<file path="src/rtl/ext_pkg.sv">
// ext_pkg: mode encodings and mode type shared by the extension unit and its core
package ext_pkg;
    typedef logic [2:0] ext_mode_t;
    localparam ext_mode_t EXT_ZEXT = 3'd0;
    localparam ext_mode_t EXT_SEXT = 3'd1;
    localparam ext_mode_t EXT_LUI  = 3'd2;
    localparam ext_mode_t EXT_LB   = 3'd3;
    localparam ext_mode_t EXT_LBU  = 3'd4;
    localparam ext_mode_t EXT_LH   = 3'd5;
    localparam ext_mode_t EXT_LHU  = 3'd6;
    localparam ext_mode_t EXT_PASS = 3'd7;
endpackage

</file>
<file path="src/rtl/ext_core.sv">
// ext_core: combinational mode decode, lane selection and sign/zero extension
module ext_core
    import ext_pkg::*;
#(
    parameter int WORD_W     = 32,
    parameter int IMM_W      = 16,
    parameter bit BIG_ENDIAN = 1'b0
) (
    input  ext_mode_t         mode_i,
    input  logic [WORD_W-1:0] data_i,
    input  logic [1:0]        off_i,
    output logic [WORD_W-1:0] data_o,
    output logic              misalign_o
);
    logic [7:0]       byte_l;
    logic [IMM_W-1:0] half_l;
    logic [IMM_W-1:0] imm;
    assign imm    = data_i[IMM_W-1:0];
    // Big-endian numbers lanes from the most significant end of the word
    assign byte_l = BIG_ENDIAN ? data_i[WORD_W-1-8*off_i -: 8] : data_i[8*off_i +: 8];
    assign half_l = BIG_ENDIAN ? data_i[WORD_W-1-IMM_W*off_i[1] -: IMM_W]
                               : data_i[IMM_W*off_i[1] +: IMM_W];
    assign misalign_o = (mode_i == EXT_LH || mode_i == EXT_LHU) && off_i[0];
    always_comb begin
        data_o = data_i;
        unique case (mode_i)
            EXT_ZEXT: data_o = WORD_W'(imm);
            EXT_SEXT: data_o = {{(WORD_W-IMM_W){imm[IMM_W-1]}}, imm};
            EXT_LUI:  data_o = WORD_W'({imm, {IMM_W{1'b0}}});
            EXT_LB:   data_o = {{(WORD_W-8){byte_l[7]}}, byte_l};
            EXT_LBU:  data_o = WORD_W'(byte_l);
            EXT_LH:   data_o = {{(WORD_W-IMM_W){half_l[IMM_W-1]}}, half_l};
            EXT_LHU:  data_o = WORD_W'(half_l);
            default:  data_o = data_i;
        endcase
    end
endmodule

</file>
<file path="src/rtl/ext_unit.sv">
// ext_unit: extension core behind a registered valid/ready output stage with a 1-entry skid buffer
module ext_unit
    import ext_pkg::*;
#(
    parameter int WORD_W     = 32,
    parameter int IMM_W      = 16,
    parameter bit BIG_ENDIAN = 1'b0
) (
    input  logic              clk,
    input  logic              rst,
    input  logic              in_valid,
    output logic              in_ready,
    input  ext_mode_t         in_mode,
    input  logic [WORD_W-1:0] in_data,
    input  logic [1:0]        in_off,
    output logic              out_valid,
    input  logic              out_ready,
    output logic [WORD_W-1:0] out_data,
    output logic              out_misalign,
    output logic [7:0]        err_cnt
);
    logic [WORD_W-1:0] core_data;
    logic              core_mis;
    logic              out_valid_q, out_valid_d, out_mis_q, out_mis_d;
    logic [WORD_W-1:0] out_data_q, out_data_d, skid_data_q, skid_data_d;
    logic              skid_valid_q, skid_valid_d, skid_mis_q, skid_mis_d;
    logic [7:0]        err_q, err_d;
    logic              accept, drain;
    ext_core #(.WORD_W(WORD_W), .IMM_W(IMM_W), .BIG_ENDIAN(BIG_ENDIAN)) u_core (
        .mode_i     (in_mode),
        .data_i     (in_data),
        .off_i      (in_off),
        .data_o     (core_data),
        .misalign_o (core_mis)
    );
    // in_ready comes straight from the skid flop, so out_ready never reaches it combinationally
    assign in_ready     = !skid_valid_q;
    assign accept       = in_valid && in_ready;
    assign drain        = out_valid_q && out_ready;
    assign out_valid    = out_valid_q;
    assign out_data     = out_data_q;
    assign out_misalign = out_mis_q;
    assign err_cnt      = err_q;
    always_comb begin
        out_valid_d  = out_valid_q;
        out_data_d   = out_data_q;
        out_mis_d    = out_mis_q;
        skid_valid_d = skid_valid_q;
        skid_data_d  = skid_data_q;
        skid_mis_d   = skid_mis_q;
        if (skid_valid_q) begin
            if (drain) begin
                out_data_d   = skid_data_q;
                out_mis_d    = skid_mis_q;
                skid_valid_d = 1'b0;
            end
        end else if (accept) begin
            if (!out_valid_q || drain) begin
                out_valid_d = 1'b1;
                out_data_d  = core_data;
                out_mis_d   = core_mis;
            end else begin
                skid_valid_d = 1'b1;
                skid_data_d  = core_data;
                skid_mis_d   = core_mis;
            end
        end else if (drain) begin
            out_valid_d = 1'b0;
        end
        err_d = err_q + 8'(accept && core_mis && err_q != 8'hFF);
    end
    always_ff @(posedge clk) begin
        if (rst) begin
            out_valid_q  <= 1'b0;
            out_data_q   <= '0;
            out_mis_q    <= 1'b0;
            skid_valid_q <= 1'b0;
            skid_data_q  <= '0;
            skid_mis_q   <= 1'b0;
            err_q        <= '0;
        end else begin
            out_valid_q  <= out_valid_d;
            out_data_q   <= out_data_d;
            out_mis_q    <= out_mis_d;
            skid_valid_q <= skid_valid_d;
            skid_data_q  <= skid_data_d;
            skid_mis_q   <= skid_mis_d;
            err_q        <= err_d;
        end
    end
endmodule

</file>
<file path="config.mk">
export PLATFORM = asap7
export DESIGN_NAME = ext_unit
export DESIGN_NICKNAME = d
export VERILOG_FILES = /design/src/rtl/ext_pkg.sv /design/src/rtl/ext_core.sv /design/src/rtl/ext_unit.sv
export SDC_FILE = /design/constraint.sdc
export NUM_CORES = 1
export LEC_CHECK = 0
export ABC_AREA = 1
export BUFFER_PORTS_ARGS = -buffer_cell BUFx2_ASAP7_75t_R
export CAP_MARGIN = 20
export CORE_ASPECT_RATIO = 2
export CORE_MARGIN = 1
export CORE_UTILIZATION = 43
export CORNER = BC
export DETAILED_ROUTE_END_ITERATION = 6
export GPL_ROUTABILITY_DRIVEN = 0
export PLACE_DENSITY = 0.77
export SYNTH_ARGS = -nofsm -noshare
export SYNTH_HDL_FRONTEND = slang
export SYNTH_SLANG_ARGS = --single-unit
</file>
<file path="constraint.sdc">
# times in ps, capacitances in fF
create_clock -name clk -period 280 [get_ports clk]
set_clock_uncertainty 10 [all_clocks]
set_input_delay 14 -clock clk [delete_from_list [all_inputs] [get_ports clk]]
set_output_delay 14 -clock clk [all_outputs]
set_load 5 [all_outputs]
</file>
**Word level (Yosys, flattened, before mapping)**

Cells that the tools add are included.

- $add $sub $neg: 1
- $mul: 0
- Divide/modulo/power cells: 0
- Magnitude comparators: 0
- Equality and inequality tests: 9
- Shifts and indexed selects: 2
- Mux-type cells: 16
- Bitwise gates (word level): 2
- Reduce and logical (&&, ||, !) cells: 16

Operator list:

| cell | number |
|---|---|
| one-hot mux 32 bit (7 select lines) | 1 |
| two-way mux 32 bit | 4 |
| indexed part select 32 x 6 -> 16 bit | 1 |
| indexed part select 32 x 6 -> 8 bit | 1 |
| two-way mux 1 bit | 11 |
| == test 3 bit, second input constant | 3 |
| AND reduction 3 bit | 3 |
| adder 8 x 1 -> 8 bit | 1 |
| inequality test 8 bit, second input constant | 1 |
| == test 3 x 2 -> 1 bit, second input constant | 2 |
| nonzero test 2 bit | 3 |
| logical AND 1 bit | 5 |
| inequality test 2 x 1 -> 1 bit, second input constant | 2 |
| == test 3 x 1 -> 1 bit, second input constant | 1 |
| logical NOT 3 bit | 1 |
| logical NOT 1 bit | 2 |
| logical OR 1 bit | 2 |
| inverter 1 bit | 2 |

- Register bits after elaboration: 76
- Latch bits: 0
- RAM bits: 0
- ROM bits: 0
- Bits of input ports: 41
- Memories: 0

**Longest topological paths before layout**

Gate-level depths: netlist of the first run.

- Depth after elaboration: 6
- Depth in mapped cells: 10
- Depth with buffers taken out: 8

**Modules after synthesis**

Synthesis of the first run repeated with hierarchy kept, for this count alone.

- Cell total of the unflattened synthesis: 629
- Area, all modules: 75.889 µm²

By module, submodules not included:

| module | instances | cells each | area each (µm²) | sequential area each (µm²) |
|---|---|---|---|---|
| ext_unit | 1 | 392 | 52.080 | 22.162 |
| ext_core | 1 | 237 | 23.809 | 0.000 |

**Least setup slack after synthesis of the first run**

OpenSTA, ideal clock, no wires.

- Path type: register to register
- Start: register skid_valid_q
- End: register out_data_q[1] (netlist: out_data[1])
- Setup time: 15.4 ps
- Arrival: 205.2 ps
- Required time: 254.6 ps
- Path slack: 49.4 ps
- Cell stages (with the launch flop): 9
- Path buffers: 1
- Clock period less this slack: 230.6 ps
- Path through: DFFHQNx1 AND2x2 INVx1 OA21x2 AO21x1 INVx2 BUFx2 OA21x2 AOI21x1

- Longest elaborated chain between the ends: 4
- Elaborated cells between the ends (all ways): 7

RTL lines:

| item | line | source |
|---|---|---|
| start, declared | ext_unit.sv:26 | `logic skid_valid_q, skid_valid_d, skid_mis_q, skid_mis_d;` |
| start signal, assigned | ext_unit.sv:85 | `skid_valid_q <= skid_valid_d;` |
| logical NOT 1 bit | ext_unit.sv:37 | `assign in_ready = !skid_valid_q;` |
| logical AND 1 bit | ext_unit.sv:38 | `assign accept = in_valid && in_ready;` |
| nonzero test 2 bit (no source line) | - |  |
| AND reduction 3 bit (no source line) | - |  |
| end signal, assigned | ext_unit.sv:83 | `out_data_q <= out_data_d;` |
| end, declared | ext_unit.sv:25 | `logic [WORD_W-1:0] out_data_q, out_data_d, skid_data_q, skid_data_d;` |

Parallel ways exist; a longest one is shown, timed or not.
A chain may end at the register's enable or synchronous reset.

**Final worst setup path of the first run**

- Start: register skid_valid_q
- End: register out_data_q[10] (netlist: out_data[10])

Same word-level chain as after synthesis.

==> results of run 1 <==
-- flip-flops by register name (all words and copies together), names as in the netlist --
signal,count
err_cnt,8
out_data,32
out_misalign,1
out_valid,1
skid_data_q,32
skid_mis_q,1
skid_valid_q,1
-- path summary, 6_finish.rpt --
path                start  cells after the start              end  slack, ps
max          skid_valid_q                      7     out_data[10]         58
min            in_mode[2]                      5  skid_data_q[15]          4
max reg2reg  skid_valid_q                      7     out_data[10]         58
min reg2reg    err_cnt[7]                      1       err_cnt[7]         31
-- power by group through the flow --
| stage | Sequential, mW | Combinational, mW | Clock, mW |
|---|---|---|---|
| finish | 0.460 | 0.331 | 0.392 |
| floorplan | 0.473 | 0.254 | 0 |
| global placement | 0.475 | 0.300 | 0 |
| CTS | 0.460 | 0.331 | 0.394 |
| detailed placement | 0.476 | 0.303 | 0 |
| global route | 0.461 | 0.345 | 0.406 |
-- area by class of cell --
type	instances	area (um^2)	area share (%)
clock buffer	14	2.38	2.81
sequential	76	22.2	26.2
tap	132	3.85	4.55
multi-input combinational	403	40.8	48.2
timing repair buffer	161	12.0	14.2
clock inverter	2	0.190	0.224
inverter	67	3.12	3.69
-- per-stage QoR --
step                util [%]  hold slack, ps  cell area, um^2
global placement        48.1            29.6             76.9
global route            52.9            2.62             84.5
detailed placement      48.1            30.1             76.9
CTS                     52.9           0.449             84.4
finish                  52.9            3.69             84.5
floorplan                  -            20.7             69.9
-- cell usage in the layout, fill, tap and decap left out, drive strengths merged --
master	instances
BUF	175
AOI21	103
DFFHQN	76
INV	69
NAND2	63
AO21	61
OA21	60
NOR2	40
AND2	30
OAI21	27
AND3	5
OR2	3
NAND3	2
OR4	2
NOR3	2
XOR2	1
AOI211	1
AO22	1
AO32	1
OA211	1
-- layer usage --
layer / share of wire [%] / routed length (um) / GRT usage [%]
M6: 0 / 0 / 0
M2: 31 / 480 / 16.2
M7: 0 / 0 / 0
M5: 4.2 / 65 / 3.51
M4: 6.8 / 105 / 1.71
M3: 58 / 886 / 20.5
-- worst max-delay path: cells and delay by family, from the launching register on --
family	cells	cell delay (ps)
AO/OA/AOI/OAI	4	74
buffers and inverters	2	48
flip-flops	1	48
AND/OR/NAND/NOR	1	21
-- repair_timing --
action	4_1_cts	5_1_grt
gates resized for setup	0	0
hold buffers	69	1
setup buffers	0	0
hold endpoints to repair	67	1
-- cell families after synthesis --
kind of cell	synth area share, %
simple gates	19.2
flops	31.7
buf+inv	9.97
compound gates	38.9
xor+xnor	0.229
==> summary.log, run 1 <==
qor: drt.drc_errors 0
qor: placement.place_worst_setup_slack 53.0 ps
qor: synth.leading_cell_type_by_number_of_instances_after_synthesis AOI21x1_ASAP7_75t_R
qor: pwr.sequentialPowerShare 38.9%
qor: pwr.power.total 1.18 mW
qor: synth.postSynthCellCount 584
qor: timing.period_minus_slack 222 ps
qor: finish.stdcell_count 855
qor: timing.final.setup.tns 0 ps
qor: synth.count_of_unique_library_cells_instantiated_by_yosys 33
qor: run.maxCapViolations 0
qor: pwr.total_leakage_power 48.8 nW
qor: floorplanning.initial_utilization 43.8%
qor: finish.area_delta_synth_final 20.9%
qor: finish.fillers 838
qor: drt.overall_via_count_from_detail_route 5378
qor: floorplanning.fp.coreArea 160 um^2
qor: synth.ys_seq_area_share 31.7%
qor: pwr.peakVddDrop 4.19 mV
qor: drt.antenna_left 0
qor: global_route.groute.usage.overall 8.76%
qor: timing.maxSlewHeadroom 51.0%
qor: drt.wl_per_cell 1.80 um
qor: drt.viasPerCell 6.29
qor: synth.ys_ff_latch 76
qor: critical_path.path_class flop to flop
qor: clock_tree.clock_latency 47 ps
qor: drt.drt_iter0_drc 72
qor: pwr.design_internal_power 816 uW
qor: synth.syn_area 69.9 um^2
qor: finish.post_layout_net_count 759
qor: clock_tree.clk_root_buffer_cell BUFx4_ASAP7_75t_R
qor: synth.synthesis.area_per_instance 0.120 um^2
qor: synth.asyncSetResetFlopFracSynth 0%
qor: timing.timing_max_transition_violations_final 0
qor: finish.insertedDiodeCount 0
qor: global_route.maximum_number_of_pins_on_one_net_before_global_route_repair 68
qor: synth.synth_area_leaders DFFHQNx1_ASAP7_75t_R, AOI21x1_ASAP7_75t_R, OA21x2_ASAP7_75t_R
qor: critical_path.timing.critical_path.fanout_max 34
qor: critical_path.crit_top_cell OA21x2_ASAP7_75t_R
qor: floorplanning.die_area 221 um^2
qor: floorplanning.floorplan.die.width 11.0 um
qor: clock_tree.numCtsBuffers 9
qor: run_status.status finished clean
qor: pwr.p_comb_share 28.0%
qor: critical_path.critical_path.max_stage_delay 48 ps
qor: timing.grt_setup_unrepaired false
qor: synth.mappedNetlistNets 625
qor: placement.dpl.cell_count 769
qor: pwr.switching_share 31.0%
qor: placement.detailedPlacementHpwl 1.17 mm
qor: clock_tree.clockBufferDepth 2
qor: critical_path.critical_path.cell_chain AND2x2 > INVx1 > OA21x2 > AO21x1 > INVx2 > OA21x2 > AOI21x1
qor: global_route.grt_first_pass_wirelength 2.51 mm
qor: floorplanning.die_height 20.0 um
qor: pwr.powerDensity 14000 nW/um^2
qor: timing.post-route-worst-setup-slack 57.7 ps
qor: critical_path.critPathRequiredTime 308 ps
qor: worst_hold_path.type_of_the_most_critical_hold_path primary input to flop
qor: clock_tree.clk_pin_slew_worst_paths 19 ps
qor: synth.post_synth_most_frequent_cells AOI21x1_ASAP7_75t_R, DFFHQNx1_ASAP7_75t_R, NAND2x1_ASAP7_75t_R
qor: floorplanning.site_rows 66
qor: critical_path.cp.arrival 250 ps
qor: drt.firstDrtPassIters 3
qor: timing.setup_viol 0
qor: placement.count_of_input_and_output_buffers 83
qor: drt.routed_wirelength 1.54 mm
qor: synth.synth.yosys.warnings 1
qor: critical_path.endpoint_kind flop
qor: critical_path.cp_slowest_cell DFFHQNx2_ASAP7_75t_R
qor: global_route.number_of_global_route_vias_before_repair 5335
qor: timing.worst_slew_pin_slew 157 ps
qor: synth.synth_largest_type_area_fraction 31.7%
qor: pwr.p_switching 367 uW
qor: finish.drive_above_1_share 39.1%
qor: clock_tree.total_number_of_h_tree_levels 3
qor: clock_tree.tritoncts_clock_tree built
qor: timing.final_hold_viol_count 0
qor: synth.synth_top_flop_cell DFFHQNx1_ASAP7_75t_R
qor: floorplanning.i_o_pins 84
qor: timing.achievable-frequency 4500 MHz
qor: synth.synth.largest_area_cell DFFHQNx1_ASAP7_75t_R
qor: global_route.globalRouteOverflowTotal 0
qor: timing.final.period_utilization 79.4%
qor: pwr.clkPwrFrac 33.1%
qor: clock_tree.cts.sink_count 76
qor: critical_path.critical_path.startpoint_type flop
Note: power is estimated with default switching activity, not from simulation.
==> run 2, diff against run 1 <==
- clock period: 280 -> 230 ps (I/O delays scaled with it)
==> run 2 against run 1 <==
  * Final cell count increased by 3.2%
  * Setup slack got worse by 44 ps
  * First-iteration DRC count decreased by 2.8%
  * Register-to-register slack got worse by 44 ps
  * Maximum frequency increased by 2.8%
  * Sequential share of layout area decreased by 0.47 points
  * Sequential cell count unchanged
  * Non-clock buffer count increased by 27
  * Total power increased by 11%
  * Sequential power increased by 22%
  * Cell area increased by 1.8%
  * Critical path type unchanged
  * Largest cell class unchanged
==> summary.log, run 2 (synthesized netlist as in run 1, its figures left out) <==
qor: clock_tree.clk_root_buffer_cell BUFx4_ASAP7_75t_R
qor: clock_tree.clockBufferDepth 2 [unchanged]
qor: clock_tree.number_of_resized_instances_in_the_post_cts_repair_step 0 [unchanged]
qor: global_route.groute.usage.overall 9.10% [+0.34 points]
qor: timing.maxSlewHeadroom 41.2% [-9.8 points]
qor: placement.detailedPlacementHpwl 1.20 mm [+2.5%]
qor: timing.post-route-worst-setup-slack 13.7 ps [-44.0 ps]
qor: drt.overall_via_count_from_detail_route 5568 [+3.5%]
qor: pwr.powerDensity 15200 nW/um^2 [+8.8%]
qor: run.maxCapViolations 0 [unchanged]
qor: critical_path.critical_path.cell_chain AND2x2 > INVx1 > OA21x2 > AO21x1 > BUFx3 > AO21x1 > AOI21x1
qor: floorplanning.floorplan.die.width 11.0 um [unchanged]
qor: critical_path.cp_top_family compound AO/OA/AOI/OAI gates
qor: critical_path.cp.arrival 245 ps [-5 ps]
qor: timing.grt_setup_unrepaired false
qor: critical_path.critical_path.startpoint_type flop
qor: clock_tree.clk_pin_slew_worst_paths 21 ps [+2 ps]
qor: timing.worst_slew_pin_slew 188 ps [+31.3 ps]
qor: critical_path.worst-path-buf-inv 2 [unchanged]
qor: critical_path.critical_path.max_stage_delay 48 ps [about the same]
qor: timing.setup_viol 0 [unchanged]
qor: critical_path.crit-reg2reg-launch skid_valid_q
qor: global_route.use_m4 2.00% [+0.29 points]
qor: worst_hold_path.hold_crit_start in_data[8]
qor: finish.drive_above_1_share 41.3% [+2.2 points]
qor: worst_hold_path.endpoint_of_the_worst_hold_path skid_data_q[0]
qor: worst_hold_path.type_of_the_most_critical_hold_path primary input to flop
qor: critical_path.endpoint_kind flop
qor: floorplanning.initial_utilization 43.8% [unchanged]
qor: global_route.grt_busiest_layer M3
qor: clock_tree.clock_latency 48 ps [about the same]
qor: finish.stdcell_count 882 [+3.2%]
qor: worst_hold_path.worst_hold_path_cells 6 [+1]
qor: floorplanning.fp.coreArea 160 um^2 [unchanged]
qor: drt.viasPerCell 6.31 [+0.36%]
qor: clock_tree.tritoncts_clock_tree built
qor: placement.place_worst_setup_slack 16.5 ps [-36.5 ps]
qor: global_route.grt.m2_usage 16.5% [+0.31 points]
qor: timing.final_hold_viol_count 0 [unchanged]
qor: global_route.maximum_number_of_pins_on_one_net_before_global_route_repair 68 [unchanged]
qor: placement.count_of_input_and_output_buffers 83 [unchanged]
qor: critical_path.cp_slowest_cell DFFHQNx2_ASAP7_75t_R
qor: critical_path.critPathRequiredTime 259 ps [-49 ps]
qor: drt.antenna_left 0 [unchanged]
qor: drt.drt_iter0_drc 70 [-2.8%]
qor: timing.timing_max_transition_violations_final 0 [unchanged]
qor: drt.drc_errors 0 [unchanged]
qor: placement.dpl.cell_count 775 [+0.78%]
qor: floorplanning.die_area 221 um^2 [unchanged]
qor: finish.most-common-layout-cells BUFx2_ASAP7_75t_R, AOI21x1_ASAP7_75t_R, DFFHQNx1_ASAP7_75t_R, NAND2x1_ASAP7_75t_R, AO21x1_ASAP7_75t_R
qor: clock_tree.numCtsBuffers 9 [unchanged]
qor: finish.post_layout_net_count 786 [+3.6%]
qor: critical_path.ff2ff_path_depth 7 [unchanged]
qor: floorplanning.die_height 20.0 um [unchanged]
qor: timing.achievable-frequency 4620 MHz [+2.8%]
qor: floorplanning.i_o_pins 84 [unchanged]
qor: global_route.grt_first_pass_wirelength 2.61 mm [+4.1%]
qor: timing.period_minus_slack 216 ps [-5.96 ps]
qor: clock_tree.cts.sink_count 76 [unchanged]
qor: floorplanning.site_rows 66 [unchanged]
qor: drt.firstDrtPassIters 3 [unchanged]
qor: finish.area_delta_synth_final 23.1%
qor: pwr.total_leakage_power 49.7 nW [+1.9%]
qor: clock_tree.total_number_of_h_tree_levels 3 [unchanged]
qor: critical_path.worst-r2r-setup-slack 14 ps [-44 ps]
qor: timing.final.setup.tns 0 ps [unchanged]
qor: global_route.globalRouteOverflowTotal 0 [unchanged]
qor: drt.routed_wirelength 1.60 mm [+3.8%]
qor: global_route.m3_track_usage_gr 21.1% [+0.55 points]
qor: critical_path.path_class flop to flop
qor: finish.insertedDiodeCount 0 [unchanged]
qor: run_status.status finished clean
qor: global_route.number_of_global_route_vias_before_repair 5530 [+3.7%]
qor: critical_path.timing.critical_path.fanout_max 32 [-5.9%]
qor: drt.wl_per_cell 1.81 um [+0.59%]
qor: finish.mostFrequentLayoutCell BUFx2_ASAP7_75t_R
qor: critical_path.r2r_end out_data[13]
qor: pwr.peakVddDrop 3.81 mV [-9.0%]
qor: critical_path.crit_top_cell AO21x1_ASAP7_75t_R
qor: timing.final.period_utilization 94.0% [+15 points]
-- run 2: cell count changes in the layout (fill, tap and decap cells not counted) --
cell | before | now
BUFx2_ASAP7_75t_R | 155 | 174
BUFx24_ASAP7_75t_R | 3 | 0
BUFx3_ASAP7_75t_R | 5 | 7
BUFx4f_ASAP7_75t_R | 0 | 1
BUFx6f_ASAP7_75t_R | 3 | 7
CKINVDCx5p33_ASAP7_75t_R | 0 | 1
INVx3_ASAP7_75t_R | 1 | 2
INVx5_ASAP7_75t_R | 0 | 3
INVx6_ASAP7_75t_R | 2 | 1
-- run 2: how the worst max path moves through the flow --
| stage | start | end | depth (start not counted) | slack, ps |
|---|---|---|---|---|
| 6_report | skid_valid_q | out_data[13] | 7 | 14 |
| 5_1_grt | skid_valid_q | out_data[10] | 7 | 9 |
| 4_1_cts | skid_valid_q | out_data[11] | 7 | 17 |
| 3_5_place_dp | skid_valid_q | out_data[10] | 7 | 16 |
| 3_3_place_gp | skid_valid_q | out_data[10] | 7 | 23 |
| 2_1_floorplan | skid_valid_q | out_data[1] | 8 | 6 |
-- run 2: what timing repair did --
item / in CTS / in global routing
hold buffers: 91 / 0
endpoints found under the hold margin: 67 / 0
setup buffers: 0 / 0
-- run 2: routing by layer --
layer	wire, um	part of all wire (%)
M2	497	31
M3	902	57
M4	105	6.6
M5	90	5.6
M6	0	0
M7	0	0
-- run 2: where the power goes --
| part | internal, mW | switching, mW | total [mW] |
|---|---|---|---|
| sequential | 0.539 | 0.0207 | 0.560 |
| combinational | 0.183 | 0.237 | 0.420 |
| clock | 0.124 | 0.207 | 0.331 |
-- run 2: cell type report --
class                   count  area [um^2]
clock buffers              10         1.04
clock inverters             6        0.773
fillers                   811         73.7
inverters                  67         3.12
multi-input cells         403         40.8
flip-flops and latches     76         22.2
well taps                 132         3.85
repair buffers            188         14.3
-- run 2: worst register-to-register path: cells and delay by family (launching register included) --
family          cells  stage delay [ps]
buf+inv             2               45
simple gates        1               19
compound gates      4               86
flops               1               48
-- run 2: per-stage QoR --
stage          util [%]  area [um^2]  power [mW]  hold WS [ps]
5_1_grt            53.9         86.1        1.34          1.74
2_1_floorplan         -         69.9       0.884          18.2
3_5_place_dp       48.6         77.6       0.953          30.3
4_1_cts            53.9         86.1        1.31         0.656
6_report           53.9         86.1        1.31          1.93
3_3_place_gp       48.6         77.6       0.948          30.0
==> run 3, diff against run 2 <==
- CELL_PAD_IN_SITES_DETAIL_PLACEMENT: default -> 1
- CELL_PAD_IN_SITES_GLOBAL_PLACEMENT: default -> 1
- PLACE_DENSITY: 0.77 -> 0.91
- RECOVER_POWER: default -> 100
- clock period: 230 -> 250 ps (I/O delays scaled with it)
==> run 3 against run 2 <==
  * Clock power up 17%
  * Total power shrank 2.1%
  * Critical path depth grew 1
  * Sequential power shrank 7.9%
  * Sequential share of layout area grew 0.45 points
  * Largest power group unchanged
  * Combinational power shrank 9.0%
==> summary.log, run 3 (synthesized netlist as in run 1, its figures left out) <==
qor: global_route.maximum_number_of_pins_on_one_net_before_global_route_repair 68 [unchanged]
qor: timing.achievable-frequency 4280 MHz [-7.5%]
qor: critical_path.endpoint_kind flop
qor: finish.area_delta_synth_final 21.0%
qor: floorplanning.fp.coreArea 160 um^2 [unchanged]
qor: drt.drc_errors 0 [unchanged]
qor: clock_tree.cts_setup_buffers 0 [unchanged]
qor: finish.drive_above_1_share 39.5% [-1.9 points]
qor: global_route.grt_first_pass_wirelength 2.99 mm [+14%]
qor: placement.count_of_input_and_output_buffers 83 [unchanged]
qor: clock_tree.cts.sink_count 76 [unchanged]
qor: drt.overall_via_count_from_detail_route 5691 [+2.2%]
qor: timing.final.setup.tns 0 ps [unchanged]
qor: finish.mostFrequentLayoutCell BUFx2_ASAP7_75t_R
qor: global_route.number_of_global_route_vias_before_repair 5805 [+5.0%]
qor: global_route.groute.usage.overall 10.7% [+1.6 points]
qor: pwr.powerDensity 15200 nW/um^2 [-0.35%]
qor: global_route.globalRouteOverflowTotal 0 [unchanged]
qor: finish.post_layout_net_count 768 [-2.3%]
qor: timing.period_minus_slack 234 ps [+17.4 ps]
qor: floorplanning.site_rows 66 [unchanged]
qor: timing.final_hold_viol_count 0 [unchanged]
qor: floorplanning.i_o_pins 84 [unchanged]
qor: drt.viasPerCell 6.59 [+4.3%]
qor: clock_tree.clk_root_buffer_cell BUFx4_ASAP7_75t_R
qor: critical_path.cp_slowest_cell DFFHQNx2_ASAP7_75t_R
qor: timing.worst_slew_pin_slew 233 ps [+45.1 ps]
qor: critical_path.crit_path_end out_data[16]
qor: critical_path.critical_path.max_stage_delay 45 ps [-2 ps]
qor: critical_path.timing.critical_path.fanout_max 32 [unchanged]
qor: clock_tree.number_of_resized_instances_in_the_post_cts_repair_step 0 [unchanged]
qor: critical_path.crit-reg2reg-launch skid_valid_q
qor: timing.grt_setup_unrepaired false
qor: drt.antenna_left 0 [unchanged]
qor: clock_tree.clk_pin_slew_worst_paths 19 ps [-2 ps]
qor: timing.setup_viol 0 [unchanged]
qor: pwr.total_leakage_power 48.4 nW [-2.6%]
qor: critical_path.ff2ff_path_depth 8 [+1]
qor: critical_path.critPathRequiredTime 281 ps [+22 ps]
qor: critical_path.path_class flop to flop
qor: drt.drt_iter0_drc 97 [+39%]
qor: clock_tree.holdBufCountCts 73 [-20%]
qor: drt.routed_wirelength 1.92 mm [+20%]
qor: drt.wl_per_cell 2.22 um [+23%]
qor: timing.final.period_utilization 93.5% [-0.55 points]
qor: pwr.power.total 1.28 mW [-2.1%]
qor: floorplanning.initial_utilization 43.8% [unchanged]
qor: finish.fillers 1203 [+48%]
qor: run.maxCapViolations 0 [unchanged]
qor: clock_tree.clockBufferDepth 2 [unchanged]
qor: floorplanning.die_area 221 um^2 [unchanged]
qor: floorplanning.floorplan.die.width 11.0 um [unchanged]
qor: floorplanning.die_height 20.0 um [unchanged]
qor: worst_hold_path.type_of_the_most_critical_hold_path primary input to flop
qor: critical_path.critical_path.cell_chain AND2x2 > INVx1 > OA21x2 > AO21x1 > BUFx2 > AO21x1 > AOI21x1 > BUFx2
qor: finish.insertedDiodeCount 0 [unchanged]
qor: clock_tree.clock_latency 48 ps [about the same]
qor: critical_path.worst-r2r-setup-slack 16 ps [+3 ps]
qor: critical_path.r2r_end out_data[16]
qor: finish.most-common-layout-cells BUFx2_ASAP7_75t_R, AOI21x1_ASAP7_75t_R, DFFHQNx1_ASAP7_75t_R, INVx1_ASAP7_75t_R, NAND2x1_ASAP7_75t_R
qor: drt.firstDrtPassIters 4 [+1]
qor: critical_path.cp.arrival 265 ps [+20 ps]
qor: placement.detailedPlacementHpwl 1.28 mm [+6.6%]
qor: clock_tree.numCtsBuffers 9 [unchanged]
qor: finish.fin_util 52.9% [-0.92 points]
qor: run_status.status finished clean
qor: critical_path.critical_path.startpoint_type flop
qor: timing.timing_max_transition_violations_final 0 [unchanged]
qor: timing.maxSlewHeadroom 27.1% [-14 points]
qor: clock_tree.total_number_of_h_tree_levels 3 [unchanged]
qor: pwr.peakVddDrop 5.12 mV [+34%]
qor: worst_hold_path.hold_crit_start in_data[0]
qor: clock_tree.tritoncts_clock_tree built
qor: critical_path.worstSetupStartpoint skid_valid_q
run 3: changes by cell type in the layout (fill, tap and decap cells not counted):
cell / previous run / this run
BUFx12_ASAP7_75t_R: 0 / 2
BUFx2_ASAP7_75t_R: 174 / 162
BUFx24_ASAP7_75t_R: 0 / 1
BUFx4f_ASAP7_75t_R: 1 / 0
CKINVDCx5p33_ASAP7_75t_R: 1 / 0
NOR3x1_ASAP7_75t_R: 1 / 2
NOR3x2_ASAP7_75t_R: 1 / 0
INVx5_ASAP7_75t_R: 3 / 2
INVx1_ASAP7_75t_R: 60 / 62
BUFx6f_ASAP7_75t_R: 7 / 2
INVx2_ASAP7_75t_R: 5 / 3
INVx3_ASAP7_75t_R: 2 / 1
run 3: layout make-up:
class,count,area [um^2],area share [%]
multi-input cells,403,40.6,48.1
flip-flops and latches,76,22.2,26.2
clock buffers,13,1.90,2.24
repair buffers,170,12.6,14.9
inverters,67,3.09,3.65
clock inverters,3,0.277,0.328
well taps,132,3.85,4.55
run 3: where the power goes:
group	total [mW]	switching, mW	internal, mW	leakage, nW
clock	0.386	0.179	0.206	1.85
combinational	0.382	0.222	0.160	34.2
sequential	0.516	0.0196	0.496	12.4
run 3: worst max-delay path: cells and delay by family, from the launching register on:
family | cells | cell delay, ps
AO/OA/AOI/OAI | 4 | 77
flip-flops | 1 | 45
buffers and inverters | 3 | 69
AND/OR/NAND/NOR | 1 | 18
run 3: worst min path at each step:
stage                     cells past startpoint        endpoint  slack [ps]
final                                         6  skid_data_q[0]           3
after global routing                          6  skid_data_q[0]           2
after CTS                                     5  skid_data_q[7]         0.4
after detailed placement                      1      err_cnt[7]          31
after global placement                        1      err_cnt[7]          30
after floorplan                               3       out_valid          19
run 3: metal layers:
metal	routed length [um]	share of wire, %	global-route usage [%]	up-vias
M1	-	-	-	2209
M5	112	5.8	4.83	0
M4	107	5.6	2.18	82
M2	585	31	18.5	3125
M6	0	0	0	0
M7	0	0	0	-
M3	1110	58	25.6	275
run 3: metrics by stage:
stage / instances / setup slack, ps / hold slack, ps / instance area [um^2]
after floorplan: 584 / 19.4 / 19.2 / 69.9
after global placement: 775 / 40.7 / 30.4 / 77.5
after detailed placement: 775 / 37.6 / 30.8 / 77.5
after CTS: 864 / 29.7 / 0.443 / 85.0
after global routing: 864 / 10.6 / 1.70 / 84.6
final: 864 / 16.3 / 3.29 / 84.6
